--- config.mk ---
export PLATFORM = asap7
export DESIGN_NAME = circuit_01
export DESIGN_NICKNAME = d
export VERILOG_FILES = /design/src/rtl/circuit_01.sv
export SDC_FILE = /design/constraint.sdc
export NUM_CORES = 1
export LEC_CHECK = 0
export BUFFER_PORTS_ARGS = -buffer_cell BUFx2_ASAP7_75t_R
export CORE_MARGIN = 0.5
export CORE_UTILIZATION = 47
export CORNER = BC
export CTS_CLUSTER_DIAMETER = 15
export DETAILED_ROUTE_END_ITERATION = 7
export PLACE_DENSITY_LB_ADDON = 0.1
export SLEW_MARGIN = 15
export SYNTH_ARGS = -nofsm -noshare
export SYNTH_HDL_FRONTEND = slang
export SYNTH_SLANG_ARGS = --single-unit
--- constraint.sdc ---
# times in ps, capacitances in fF
create_clock -name clk -period 170 [get_ports clk]
set_input_delay 17 -clock clk [delete_from_list [all_inputs] [get_ports clk]]
set_output_delay 17 -clock clk [all_outputs]
set_load 3 [all_outputs]
--- src/rtl/circuit_01.sv ---
// circuit_01: table-driven 3-input function with registered copy, rise pulse and input statistics
module circuit_01 #(
    parameter logic [7:0] TRUTH_TABLE = 8'b1110_1000,
    parameter int         CNT_W       = 8
) (
    input  logic             clk,
    input  logic             rst_n,
    input  logic             a,
    input  logic             b,
    input  logic             c,
    output logic             d,
    input  logic             clr,
    output logic             d_q,
    output logic             d_rise,
    output logic [7:0]       minterm_seen,
    output logic             all_seen,
    output logic [CNT_W-1:0] ones_cnt
);
    logic [2:0] idx;
    assign idx      = {a, b, c};
    assign d        = TRUTH_TABLE[idx];
    assign all_seen = &minterm_seen;
    always_ff @(posedge clk or negedge rst_n) begin
        if (!rst_n) begin
            d_q          <= 1'b0;
            d_rise       <= 1'b0;
            minterm_seen <= '0;
            ones_cnt     <= '0;
        end else begin
            d_q          <= d;
            d_rise       <= d & ~d_q;
            minterm_seen <= clr ? '0 : minterm_seen | (8'd1 << idx);
            ones_cnt     <= clr ? '0 : (d_q && ones_cnt != '1) ? ones_cnt + 1'b1 : ones_cnt;
        end
    end
endmodule

# Word-level counts from Yosys, hierarchy flattened
# Memory sizes are Yosys's and may differ from the RTL's.
# Cells that the tools add are included.
[op_classes] n_addsub=1 order_cmp=1 eq_ne=1 n_shift=1 mux=4 bitwise=3 n_reduce_logical=3
[op_table] operator="$mux W8" n=3
[op_table] operator="$add A8 B1 Y8 const B" n=1
[op_table] operator="$ne A8 B8 Y1 const B" n=1
[op_table] operator="$or A8 B8 Y8" n=1
[op_table] operator="$reduce_and A8 Y1" n=1
[op_table] operator="$shl A1 B3 Y8 const A" n=1
[op_table] operator="$lt A3 B4 Y1 const B" n=1
[op_table] operator="$reduce_bool A2 Y1" n=1
[op_table] operator="$and A1 B1 Y1" n=1
[op_table] operator="$logic_and A1 B1 Y1" n=1
[op_table] operator="$mux W1" n=1
[op_table] operator="$not A1 Y1" n=1
[totals] reg_bits=18 romBits=8 input_bits=6 output_inout_bits=20 elab_cells=19 memories=1
[memory_table] name="(name not given)" words=8 word_bits=1 rd=1 rd_clocked_by_memory_dff=0 write_ports=0 line="21" source="assign d = TRUTH_TABLE[idx];"

# Depth between registers and ports, before layout
# Gate-level depths: netlist of the first run.
[logic_depth] depth_word=4 depth_mapped=5 ltp_nobuf=4

# Worst setup path before layout of the first run
# Ideal clock, no wire load.
[synth_timing] kind="reg2reg" startpoint="register ones_cnt[0]" endpoint="register ones_cnt[7]" setup_ps=15.1 arrival_ps=154.7 required_ps=154.9 slack_ps=0.3 stages_incl_launch_ff=5 n_path_buf=0 period_less_slack_ps=169.7 cell_sequence="DFFASRHQNx1 > OR4x2 > OR3x2 > OR3x1 > AOI21x1"
[synth_between] elab_chain_len=3 word_cells_on_any_way=6 cone_classes="add/sub (1); eq/ne (1); mux (2); reduce/logical (2)"
[synth_lines] element="start: declaration" line="17" source="output logic [CNT_W-1:0] ones_cnt"
[synth_lines] element="start signal: assignment" line="33" source="ones_cnt <= clr ? '0 : (d_q && ones_cnt != '1) ? ones_cnt + 1'b1 : ones_cnt;"
[synth_lines] element="$add A8 B1 Y8 or $ne A8 B8 Y1 (tied branches)" line="33"
[synth_lines] element="$mux W8 or $logic_and A1 B1 Y1 (tied branches)" line="33"
[synth_lines] element="$mux W8 or $reduce_bool A2 Y1 (tied branches)"
# Several ways; a longest one is shown, not always the timed one. The select of a mux whose other input is x is not followed.
# A chain may end at the register's enable or synchronous reset.

# Final worst setup path of the first run
[layout_timing] startpoint="register minterm_seen[3]" endpoint="output port all_seen"
[layout_between] elab_chain_len=1
[layout_lines] element="start: declaration" line="15" source="output logic [7:0] minterm_seen,"
[layout_lines] element="start signal: assignment" line="32" source="minterm_seen <= clr ? '0 : minterm_seen | (8'd1 << idx);"
[layout_lines] element="$reduce_and A8 Y1" line="22" source="assign all_seen = &minterm_seen;"
[layout_lines] element="end: declaration" line="16" source="output logic all_seen,"
# Every way passes these cells.

==> report_table.html, run 1 <==
<table>
<tr><th>Metric</th><th>Value</th></tr>
<tr><th colspan="2">Clock network</th></tr>
<tr><td>Clock tree root buffer cell</td><td>BUFx2_ASAP7_75t_R</td></tr>
<tr><td>Clk Latency, worst-skew pair</td><td>33 ps</td></tr>
<tr><td>Number of buffers on the longest clock path</td><td>2</td></tr>
<tr><td>TritonCTS sink count</td><td>18</td></tr>
<tr><td>CTS tree</td><td>built</td></tr>
<tr><td>Level count of the clock H-tree</td><td>1</td></tr>
<tr><td>Num CTS Buffers</td><td>3</td></tr>
<tr><td>Clk slew on worst S/H paths</td><td>about 23 ps</td></tr>
<tr><td>Post-CTS Setup Inserts</td><td>0</td></tr>
<tr><th colspan="2">Timing</th></tr>
<tr><td>Minimum clock period after layout</td><td>172.9 ps</td></tr>
<tr><td>Maximum clock frequency</td><td>5785 MHz</td></tr>
<tr><td>Period utilisation layout</td><td>101.7%</td></tr>
<tr><td>Worst Clk Skew</td><td>around 2.6 ps</td></tr>
<tr><td>Setup repair after global routing missed its margin</td><td>true</td></tr>
<tr><td>Worst hold slack across all endpoints</td><td>a little under 3 ps</td></tr>
<tr><td>Measured slew at the worst slew-check pin</td><td>roughly 60 ps</td></tr>
<tr><td>Fin. max-slew vios</td><td>0</td></tr>
<tr><td>Relative slew slack</td><td>between 80 and 90%</td></tr>
<tr><td>Final setup violation count</td><td>1</td></tr>
<tr><td>Number of hold violations in the final report</td><td>0</td></tr>
<tr><td>Setup ws final</td><td>-2.873 ps</td></tr>
<tr><th colspan="2">Yosys</th></tr>
<tr><td>Cells after synthesis</td><td>91</td></tr>
<tr><td>Average cell area after synthesis</td><td>about 0.14 um2</td></tr>
<tr><td>Top-area cell type share of the netlist area</td><td>between 50% and 60%</td></tr>
<tr><td>Seq/Total Area, Yosys</td><td>between 50% and 60%</td></tr>
<tr><td>Synth Register Bits</td><td>18</td></tr>
<tr><td>Unique cell type count in the Yosys netlist</td><td>22</td></tr>
<tr><td>Area of the mapped netlist</td><td>about 13 um2</td></tr>
<tr><td>Top cells by area, synth</td><td>DFFASRHQNx1_ASAP7_75t_R (53%), INVx1_ASAP7_75t_R (7.9%), OA21x2_ASAP7_75t_R (4.8%)</td></tr>
<tr><td>Post-synth top area cell</td><td>DFFASRHQNx1_ASAP7_75t_R</td></tr>
<tr><td>Total of warnings raised by yosys</td><td>1</td></tr>
<tr><th colspan="2">Layout</th></tr>
<tr><td>Share of cells above drive strength 1</td><td>between 40% and 50%</td></tr>
<tr><td>Area growth from synthesis to layout</td><td>37.82%</td></tr>
<tr><td>Final cell count without fillers</td><td>between 150 and 200</td></tr>
<tr><td>Most frequent cells in the layout</td><td>BUFx2_ASAP7_75t_R (32), INVx1_ASAP7_75t_R (23), DFFASRHQNx1_ASAP7_75t_R (18), TIEHIx1_ASAP7_75t_R (18), BUFx3_ASAP7_75t_R (7)</td></tr>
<tr><td>Post-route cell area</td><td>~18 um2</td></tr>
<tr><td>Number of antenna repair diodes</td><td>0</td></tr>
<tr><td>Most common cell after layout, fill and taps aside</td><td>BUFx2_ASAP7_75t_R</td></tr>
<tr><td>Final nets</td><td>153</td></tr>
<tr><th colspan="2">Floorplan</th></tr>
<tr><td>Placement Rows</td><td>19</td></tr>
<tr><td>Die Width</td><td>~6.2 um</td></tr>
<tr><td>Number of ports placed on the die boundary</td><td>26</td></tr>
<tr><td>Die area</td><td>a little under 40 um2</td></tr>
<tr><td>Core footprint</td><td>26.32 um2</td></tr>
<tr><td>Effective utilization at floorplan</td><td>between 40% and 50%</td></tr>
<tr><td>Overall die height</td><td>about 6.2 um</td></tr>
<tr><th colspan="2">Global route</th></tr>
<tr><td>Largest net degree at the start of global routing</td><td>13</td></tr>
<tr><td>Via count of the first global-routing pass</td><td>slightly below 900</td></tr>
<tr><td>Final global-route overflow total</td><td>0</td></tr>
<tr><td>First-pass GRT wire length</td><td>around 370 um</td></tr>
<tr><td>Total routing usage reported by global routing</td><td>between 8 and 9%</td></tr>
<tr><th colspan="2">Route</th></tr>
<tr><td>DR vias</td><td>around 980</td></tr>
<tr><td>DRC Markers</td><td>0</td></tr>
<tr><td>Count of routing violations after the opening detailed-route iteration</td><td>11</td></tr>
<tr><td>Detailed-route wire length per cell</td><td>~1.3 um</td></tr>
<tr><td>Pre-antenna DRT Iters</td><td>4</td></tr>
<tr><td>Total Wirelength</td><td>~230 um</td></tr>
<tr><td>Count of antenna-violating nets left after detailed routing</td><td>0</td></tr>
<tr><td>Vias per Instance</td><td>about 5.3</td></tr>
<tr><th colspan="2">Pwr</th></tr>
<tr><td>Max IR drop VDD</td><td>approximately 5500 uV</td></tr>
<tr><td>Static Leak</td><td>8.478 nW</td></tr>
<tr><td>Power density over cell area</td><td>roughly 16000 nW/um2</td></tr>
<tr><th colspan="2">Placement</th></tr>
<tr><td>Half-perimeter wire length after detailed placement</td><td>approximately 180 um</td></tr>
<tr><td>PortBufs</td><td>25</td></tr>
<tr><td>Final weighted congestion of routability-driven global placement</td><td>0.4816</td></tr>
<tr><td>Dpl ws</td><td>~9.5 ps</td></tr>
<tr><td>Placed insts</td><td>175</td></tr>
<tr><td>Placed Area</td><td>~17 um2</td></tr>
<tr><th colspan="2">Setup path</th></tr>
<tr><td>Path depth of the worst reg2reg path</td><td>4</td></tr>
<tr><td>Critical Path Start</td><td>minterm_seen[3]$_DFF_PN0_</td></tr>
<tr><td>Register-to-register setup slack</td><td>~6.6 ps</td></tr>
<tr><td>R2r endpoint</td><td>ones_cnt[7]$_DFFE_PN0P_</td></tr>
<tr><td>Setup crit start kind</td><td>flip-flop</td></tr>
<tr><td>Capturing element type of the critical path</td><td>primary output</td></tr>
<tr><td>Crit Reg-Reg Startpoint</td><td>ones_cnt[3]$_DFFE_PN0P_</td></tr>
<tr><td>CP arrival</td><td>156 ps</td></tr>
<tr><td>Peak fanout along the critical path</td><td>2</td></tr>
<tr><td>Capture point of the critical path</td><td>all_seen</td></tr>
<tr><td>Critical Setup Path Class</td><td>flip-flop to primary output</td></tr>
<tr><td>Required time reported for the critical path endpoint</td><td>between 150 and 200 ps</td></tr>
<tr><th colspan="2">Flow run</th></tr>
<tr><td>Max_cap viols</td><td>0</td></tr>
<tr><th colspan="2">Worst hold path</th></tr>
<tr><td>Hold_sp</td><td>clr</td></tr>
<tr><td>Worst hold path type</td><td>primary input to flip-flop</td></tr>
<tr><th colspan="2">Outcome</th></tr>
<tr><td>Status</td><td>finished with violations</td></tr>
<tr><td>Violations in the final reports</td><td>negative setup slack</td></tr>
</table>
-- critical path: stages, from the launching register on --
cell and delay [ps]:
DFFASRHQNx1_ASAP7_75t_R 46, OR4x1_ASAP7_75t_R 29, OR5x1_ASAP7_75t_R 26, INVx1_ASAP7_75t_R 7, BUFx3_ASAP7_75t_R 14
-- cell usage after synthesis, drive strengths merged --
cell type and count:
BUF 2, OR4 5, OA21 6, DFFASRHQN 18, AOI21 4, OR3 4
AND3 7, OR2 1, MAJ 1, OR5 1, AO21 4, AND2 5
OA211 2, INV 23, XNOR2 1, NOR2 2, NAND2 1, OAI21 3
TIEHI 1
-- repair_timing --
item	4_1_cts	5_1_grt
hold buffers	5	0
pin swaps	2	1
gates cloned	0	0
gates resized for setup	1	0
endpoints found under the setup margin	1	1
endpoints found under the hold margin	21	0
-- report_power, final --
part / internal (W) / total [W] / switching, W
registers: 0.000107 / 0.000111 / 0.00000491
logic: 0.0000262 / 0.0000613 / 0.0000351
clock network: 0.0000503 / 0.000101 / 0.0000505
-- worst min path at each step --
stage	end	slack, ps	cells after the start
after floorplan	d_q$_DFF_PN0_	0.1	0
after global placement	minterm_seen[1]$_DFF_PN0_	25	1
after detailed placement	minterm_seen[1]$_DFF_PN0_	25	1
after CTS	ones_cnt[7]$_DFFE_PN0P_	3	3
after global routing	minterm_seen[0]$_DFF_PN0_	3	3
final	ones_cnt[7]$_DFFE_PN0P_	3	3
-- cells by family (layout without fill, tap and decap cells) --
logic type	Yosys count	count (layout)	synth area share (%)
xor+xnor	1	1	1.257
other cells	1	18	0.3429
compound gates	19	19	15.77
buf+inv	25	63	9.029
fa+ha+maj	1	1	1.029
simple gates	26	26	19.09
flops	18	18	53.49
-- flip-flops by register name (all words and copies together), names as in the netlist --
| name | count |
|---|---|
| d_q | 1 |
| d_rise | 1 |
| minterm_seen | 8 |
| ones_cnt | 8 |
-- per-layer routing --
layer | up-vias | GRT usage [%] | wire, um
M1 | 384 | - | -
M2 | 519 | 17.40 | 76
M3 | 55 | 17.82 | 124
M4 | 18 | 1.172 | 18
M5 | 0 | 5.187 | 11
M6 | 0 | 0 | 0
M7 | - | 0 | 0
-- final cells by class --
class / instances / area (um2)
multi-input cells: 47 / 4.739
flip-flops and latches: 18 / 6.823
repair buffers: 36 / 2.726
fillers: 171 / 8.733
inverters: 23 / 1.006
well taps: 38 / 1.108
clock buffers: 4 / 0.3937
tie cells: 18 / 0.7873
-- per-stage QoR --
stage,total power [W],setup TNS (ps),util [%]
CTS,0.0002738,-4.031,66.81
detailed placement,0.0001735,0,63.88
global route,0.0002811,-7.461,66.81
finish,0.0002736,-2.873,66.81
global placement,0.0001730,0,63.88
floorplan,0.0001512,0,-
No activity file was read; power rests on OpenSTA's default activity.
==> run 2, diff against run 1 <==
--- a/config.mk
+++ b/config.mk
@@ -11,7 +11,9 @@
 export CORNER = BC
 export CTS_CLUSTER_DIAMETER = 15
 export DETAILED_ROUTE_END_ITERATION = 7
+export GPL_ROUTABILITY_DRIVEN = 1
 export PLACE_DENSITY_LB_ADDON = 0.1
+export SETUP_SLACK_MARGIN = 15.0
 export SLEW_MARGIN = 15
 export SYNTH_ARGS = -nofsm -noshare
 export SYNTH_HDL_FRONTEND = slang
==> report_table.html, run 2 (synthesized netlist as in run 1, its figures left out) <==
<table>
<tr><th>Metric</th><th>Value</th></tr>
<tr><th colspan="2">Outcome</th></tr>
<tr><td>Status</td><td>finished with violations</td></tr>
<tr><td>Violations in the final reports</td><td>negative setup slack</td></tr>
<tr><th colspan="2">Worst hold path</th></tr>
<tr><td>Hold_sp</td><td>clr</td></tr>
<tr><td>Worst hold path type</td><td>primary input to flip-flop</td></tr>
<tr><td>WHS Path Cells</td><td>3 (unchanged)</td></tr>
<tr><td>Hold EP</td><td>ones_cnt[7]$_DFFE_PN0P_</td></tr>
<tr><th colspan="2">Global route</th></tr>
<tr><td>Total routing usage reported by global routing</td><td>8.250% (-0.19 points)</td></tr>
<tr><td>Final global-route overflow total</td><td>0 (unchanged)</td></tr>
<tr><td>Via count of the first global-routing pass</td><td>937 (+4.7%)</td></tr>
<tr><td>First-pass GRT wire length</td><td>377 um (+1.1%)</td></tr>
<tr><td>Largest net degree at the start of global routing</td><td>19 (+6)</td></tr>
<tr><th colspan="2">Setup path</th></tr>
<tr><td>R2r endpoint</td><td>ones_cnt[7]$_DFFE_PN0P_</td></tr>
<tr><td>Setup crit start kind</td><td>flip-flop</td></tr>
<tr><td>Required time reported for the critical path endpoint</td><td>153 ps (about the same)</td></tr>
<tr><td>Path depth of the worst reg2reg path</td><td>4 (unchanged)</td></tr>
<tr><td>Crit Reg-Reg Startpoint</td><td>ones_cnt[0]$_DFFE_PN0P_</td></tr>
<tr><td>Capturing element type of the critical path</td><td>primary output</td></tr>
<tr><td>Critical Setup Path Class</td><td>flip-flop to primary output</td></tr>
<tr><td>Peak fanout along the critical path</td><td>2 (unchanged)</td></tr>
<tr><td>Register-to-register setup slack</td><td>11 ps (+5 ps)</td></tr>
<tr><td>CP arrival</td><td>155 ps (about the same)</td></tr>
<tr><th colspan="2">Timing</th></tr>
<tr><td>Period utilisation layout</td><td>101.1% (-0.54 points)</td></tr>
<tr><td>Minimum clock period after layout</td><td>172.0 ps (-0.9214 ps)</td></tr>
<tr><td>Final total negative setup slack</td><td>-1.952 ps (+0.9214 ps)</td></tr>
<tr><td>Setup repair after global routing missed its margin</td><td>true</td></tr>
<tr><td>Fin. max-slew vios</td><td>0 (unchanged)</td></tr>
<tr><td>Worst Clk Skew</td><td>1.971 ps (-0.5905 ps)</td></tr>
<tr><td>Worst hold slack across all endpoints</td><td>4.791 ps (+1.809 ps)</td></tr>
<tr><td>Final setup violation count</td><td>1 (unchanged)</td></tr>
<tr><td>Setup ws final</td><td>-1.952 ps (+0.9214 ps)</td></tr>
<tr><td>Measured slew at the worst slew-check pin</td><td>58.48 ps (-1.536 ps)</td></tr>
<tr><td>Relative slew slack</td><td>81.73% (+0.48 points)</td></tr>
<tr><td>Number of hold violations in the final report</td><td>0 (unchanged)</td></tr>
<tr><td>Maximum clock frequency</td><td>5816 MHz (+0.54%)</td></tr>
<tr><th colspan="2">Pwr</th></tr>
<tr><td>Max IR drop VDD</td><td>6062 uV (+11%)</td></tr>
<tr><td>Power density over cell area</td><td>13800 nW/um2 (-11%)</td></tr>
<tr><td>Static Leak</td><td>8.801 nW (+3.8%)</td></tr>
<tr><th colspan="2">Clock network</th></tr>
<tr><td>Clk Latency, worst-skew pair</td><td>32 ps (about the same)</td></tr>
<tr><td>Num CTS Buffers</td><td>3 (unchanged)</td></tr>
<tr><td>TritonCTS sink count</td><td>18 (unchanged)</td></tr>
<tr><td>Clock tree root buffer cell</td><td>BUFx2_ASAP7_75t_R</td></tr>
<tr><td>CTS tree</td><td>built</td></tr>
<tr><td>Clk slew on worst S/H paths</td><td>21 ps (-3 ps)</td></tr>
<tr><td>Level count of the clock H-tree</td><td>1 (unchanged)</td></tr>
<tr><td>Number of buffers on the longest clock path</td><td>2 (unchanged)</td></tr>
<tr><th colspan="2">Floorplan</th></tr>
<tr><td>Die Width</td><td>6.209 um (unchanged)</td></tr>
<tr><td>Effective utilization at floorplan</td><td>48.48% (unchanged)</td></tr>
<tr><td>Placement Rows</td><td>19 (unchanged)</td></tr>
<tr><td>Number of ports placed on the die boundary</td><td>26 (unchanged)</td></tr>
<tr><td>Core footprint</td><td>26.32 um2 (unchanged)</td></tr>
<tr><td>Die area</td><td>38.55 um2 (unchanged)</td></tr>
<tr><td>Overall die height</td><td>6.209 um (unchanged)</td></tr>
<tr><th colspan="2">Route</th></tr>
<tr><td>DR vias</td><td>976 (unchanged)</td></tr>
<tr><td>DRC Markers</td><td>0 (unchanged)</td></tr>
<tr><td>Total Wirelength</td><td>225 um (-3.0%)</td></tr>
<tr><td>Pre-antenna DRT Iters</td><td>2 (-2)</td></tr>
<tr><td>Detailed-route wire length per cell</td><td>1.216 um (-3.5%)</td></tr>
<tr><td>Vias per Instance</td><td>5.276 (-0.54%)</td></tr>
<tr><td>Count of antenna-violating nets left after detailed routing</td><td>0 (unchanged)</td></tr>
<tr><td>Count of routing violations after the opening detailed-route iteration</td><td>26 (+15)</td></tr>
<tr><th colspan="2">Layout</th></tr>
<tr><td>FILL cells</td><td>158 (-7.6%)</td></tr>
<tr><td>Number of antenna repair diodes</td><td>0 (unchanged)</td></tr>
<tr><td>Most common cell after layout, fill and taps aside</td><td>BUFx2_ASAP7_75t_R</td></tr>
<tr><td>Final nets</td><td>155 (+1.3%)</td></tr>
<tr><td>Register area</td><td>6.823 um2 (unchanged)</td></tr>
<tr><td>Post-route cell area</td><td>17.61 um2 (+0.17%)</td></tr>
<tr><td>Share of cells above drive strength 1</td><td>41.50% (+0.40 points)</td></tr>
<tr><td>Total area of multi-input combinational cells</td><td>4.739 um2 (unchanged)</td></tr>
<tr><td>Largest registers</td><td>minterm_seen x8, ones_cnt x8</td></tr>
<tr><td>Final cell count without fillers</td><td>185 (+0.54%)</td></tr>
<tr><td>Most frequent cells in the layout</td><td>BUFx2_ASAP7_75t_R (30), INVx1_ASAP7_75t_R (23), DFFASRHQNx1_ASAP7_75t_R (18), TIEHIx1_ASAP7_75t_R (18), BUFx3_ASAP7_75t_R (11)</td></tr>
<tr><td>Area growth from synthesis to layout</td><td>38.05%</td></tr>
<tr><th colspan="2">Placement</th></tr>
<tr><td>Placed insts</td><td>175 (unchanged)</td></tr>
<tr><td>PortBufs</td><td>25 (unchanged)</td></tr>
<tr><td>Half-perimeter wire length after detailed placement</td><td>170.6 um (-3.2%)</td></tr>
<tr><td>Final weighted congestion of routability-driven global placement</td><td>0.4825 (+0.19%)</td></tr>
<tr><td>Placed Area</td><td>16.81 um2 (unchanged)</td></tr>
<tr><th colspan="2">Flow run</th></tr>
<tr><td>Max_cap viols</td><td>0 (unchanged)</td></tr>
</table>
-- run 2: changes by cell type in the layout (fill, tap and decap cells not counted), sizes merged --
cell,delta
BUF,+1
-- run 2: area by class of cell --
cell class              count  area share (%)
repair buffers             38           16.64
well taps                  38           6.291
inverters                  23           5.712
multi-input cells          47           26.90
tie cells                  18           4.470
clock buffers               3           1.242
flip-flops and latches     18           38.74
-- run 2: repair_timing --
| item | in CTS | in global routing |
|---|---|---|
| gates cloned | 0 | 0 |
| endpoints found under the setup margin | 5 | 5 |
| gates resized for setup | 1 | 0 |
| hold endpoints to repair | 21 | 1 |
| hold buffers | 2 | 1 |
| pin swaps | 6 | 1 |
| setup buffers | 4 | 0 |
-- run 2: worst max-delay path: stages (launching register included) --
cell                     delay, ps
DFFASRHQNx1_ASAP7_75t_R         45
OR4x1_ASAP7_75t_R               29
OR5x1_ASAP7_75t_R               26
INVx1_ASAP7_75t_R                7
BUFx3_ASAP7_75t_R               14
-- run 2: where the power goes --
| part | leakage, nW | switching, W | internal [W] |
|---|---|---|---|
| Sequential | 1.88 | 0.00000482 | 0.000107 |
| Clock | 0.130 | 0.0000458 | 0.0000242 |
| Combinational | 6.80 | 0.0000350 | 0.0000265 |
-- run 2: per-stage QoR --
step / worst slack [ps] / utilization (%) / total power [W]
after global routing: -6.568 / 66.93 / 0.0002515
final: -1.952 / 66.93 / 0.0002430
after floorplan: 1.233 / - / 0.0001512
after CTS: -2.833 / 66.65 / 0.0002433
after global placement: 12.18 / 63.88 / 0.0001730
after detailed placement: 9.568 / 63.88 / 0.0001733
-- run 2: per-layer routing --
metal | routed length, um | GRT usage, % | vias to the layer above
M7 | 0 | 0 | -
M6 | 0 | 0 | 0
M5 | 9 | 3.981 | 0
M4 | 16 | 2.462 | 15
M3 | 119 | 17.64 | 55
M2 | 79 | 16.44 | 519
M1 | - | - | 387
-- run 2: worst max path at each step --
stage / from / endpoint / cells past startpoint
floorplan: ones_cnt[0]$_DFFE_PN0P_ / ones_cnt[7]$_DFFE_PN0P_ / 4
global placement: ones_cnt[2]$_DFFE_PN0P_ / ones_cnt[7]$_DFFE_PN0P_ / 4
detailed placement: ones_cnt[3]$_DFFE_PN0P_ / ones_cnt[7]$_DFFE_PN0P_ / 4
CTS: minterm_seen[6]$_DFF_PN0_ / all_seen / 4
global route: minterm_seen[3]$_DFF_PN0_ / all_seen / 4
finish: minterm_seen[3]$_DFF_PN0_ / all_seen / 4
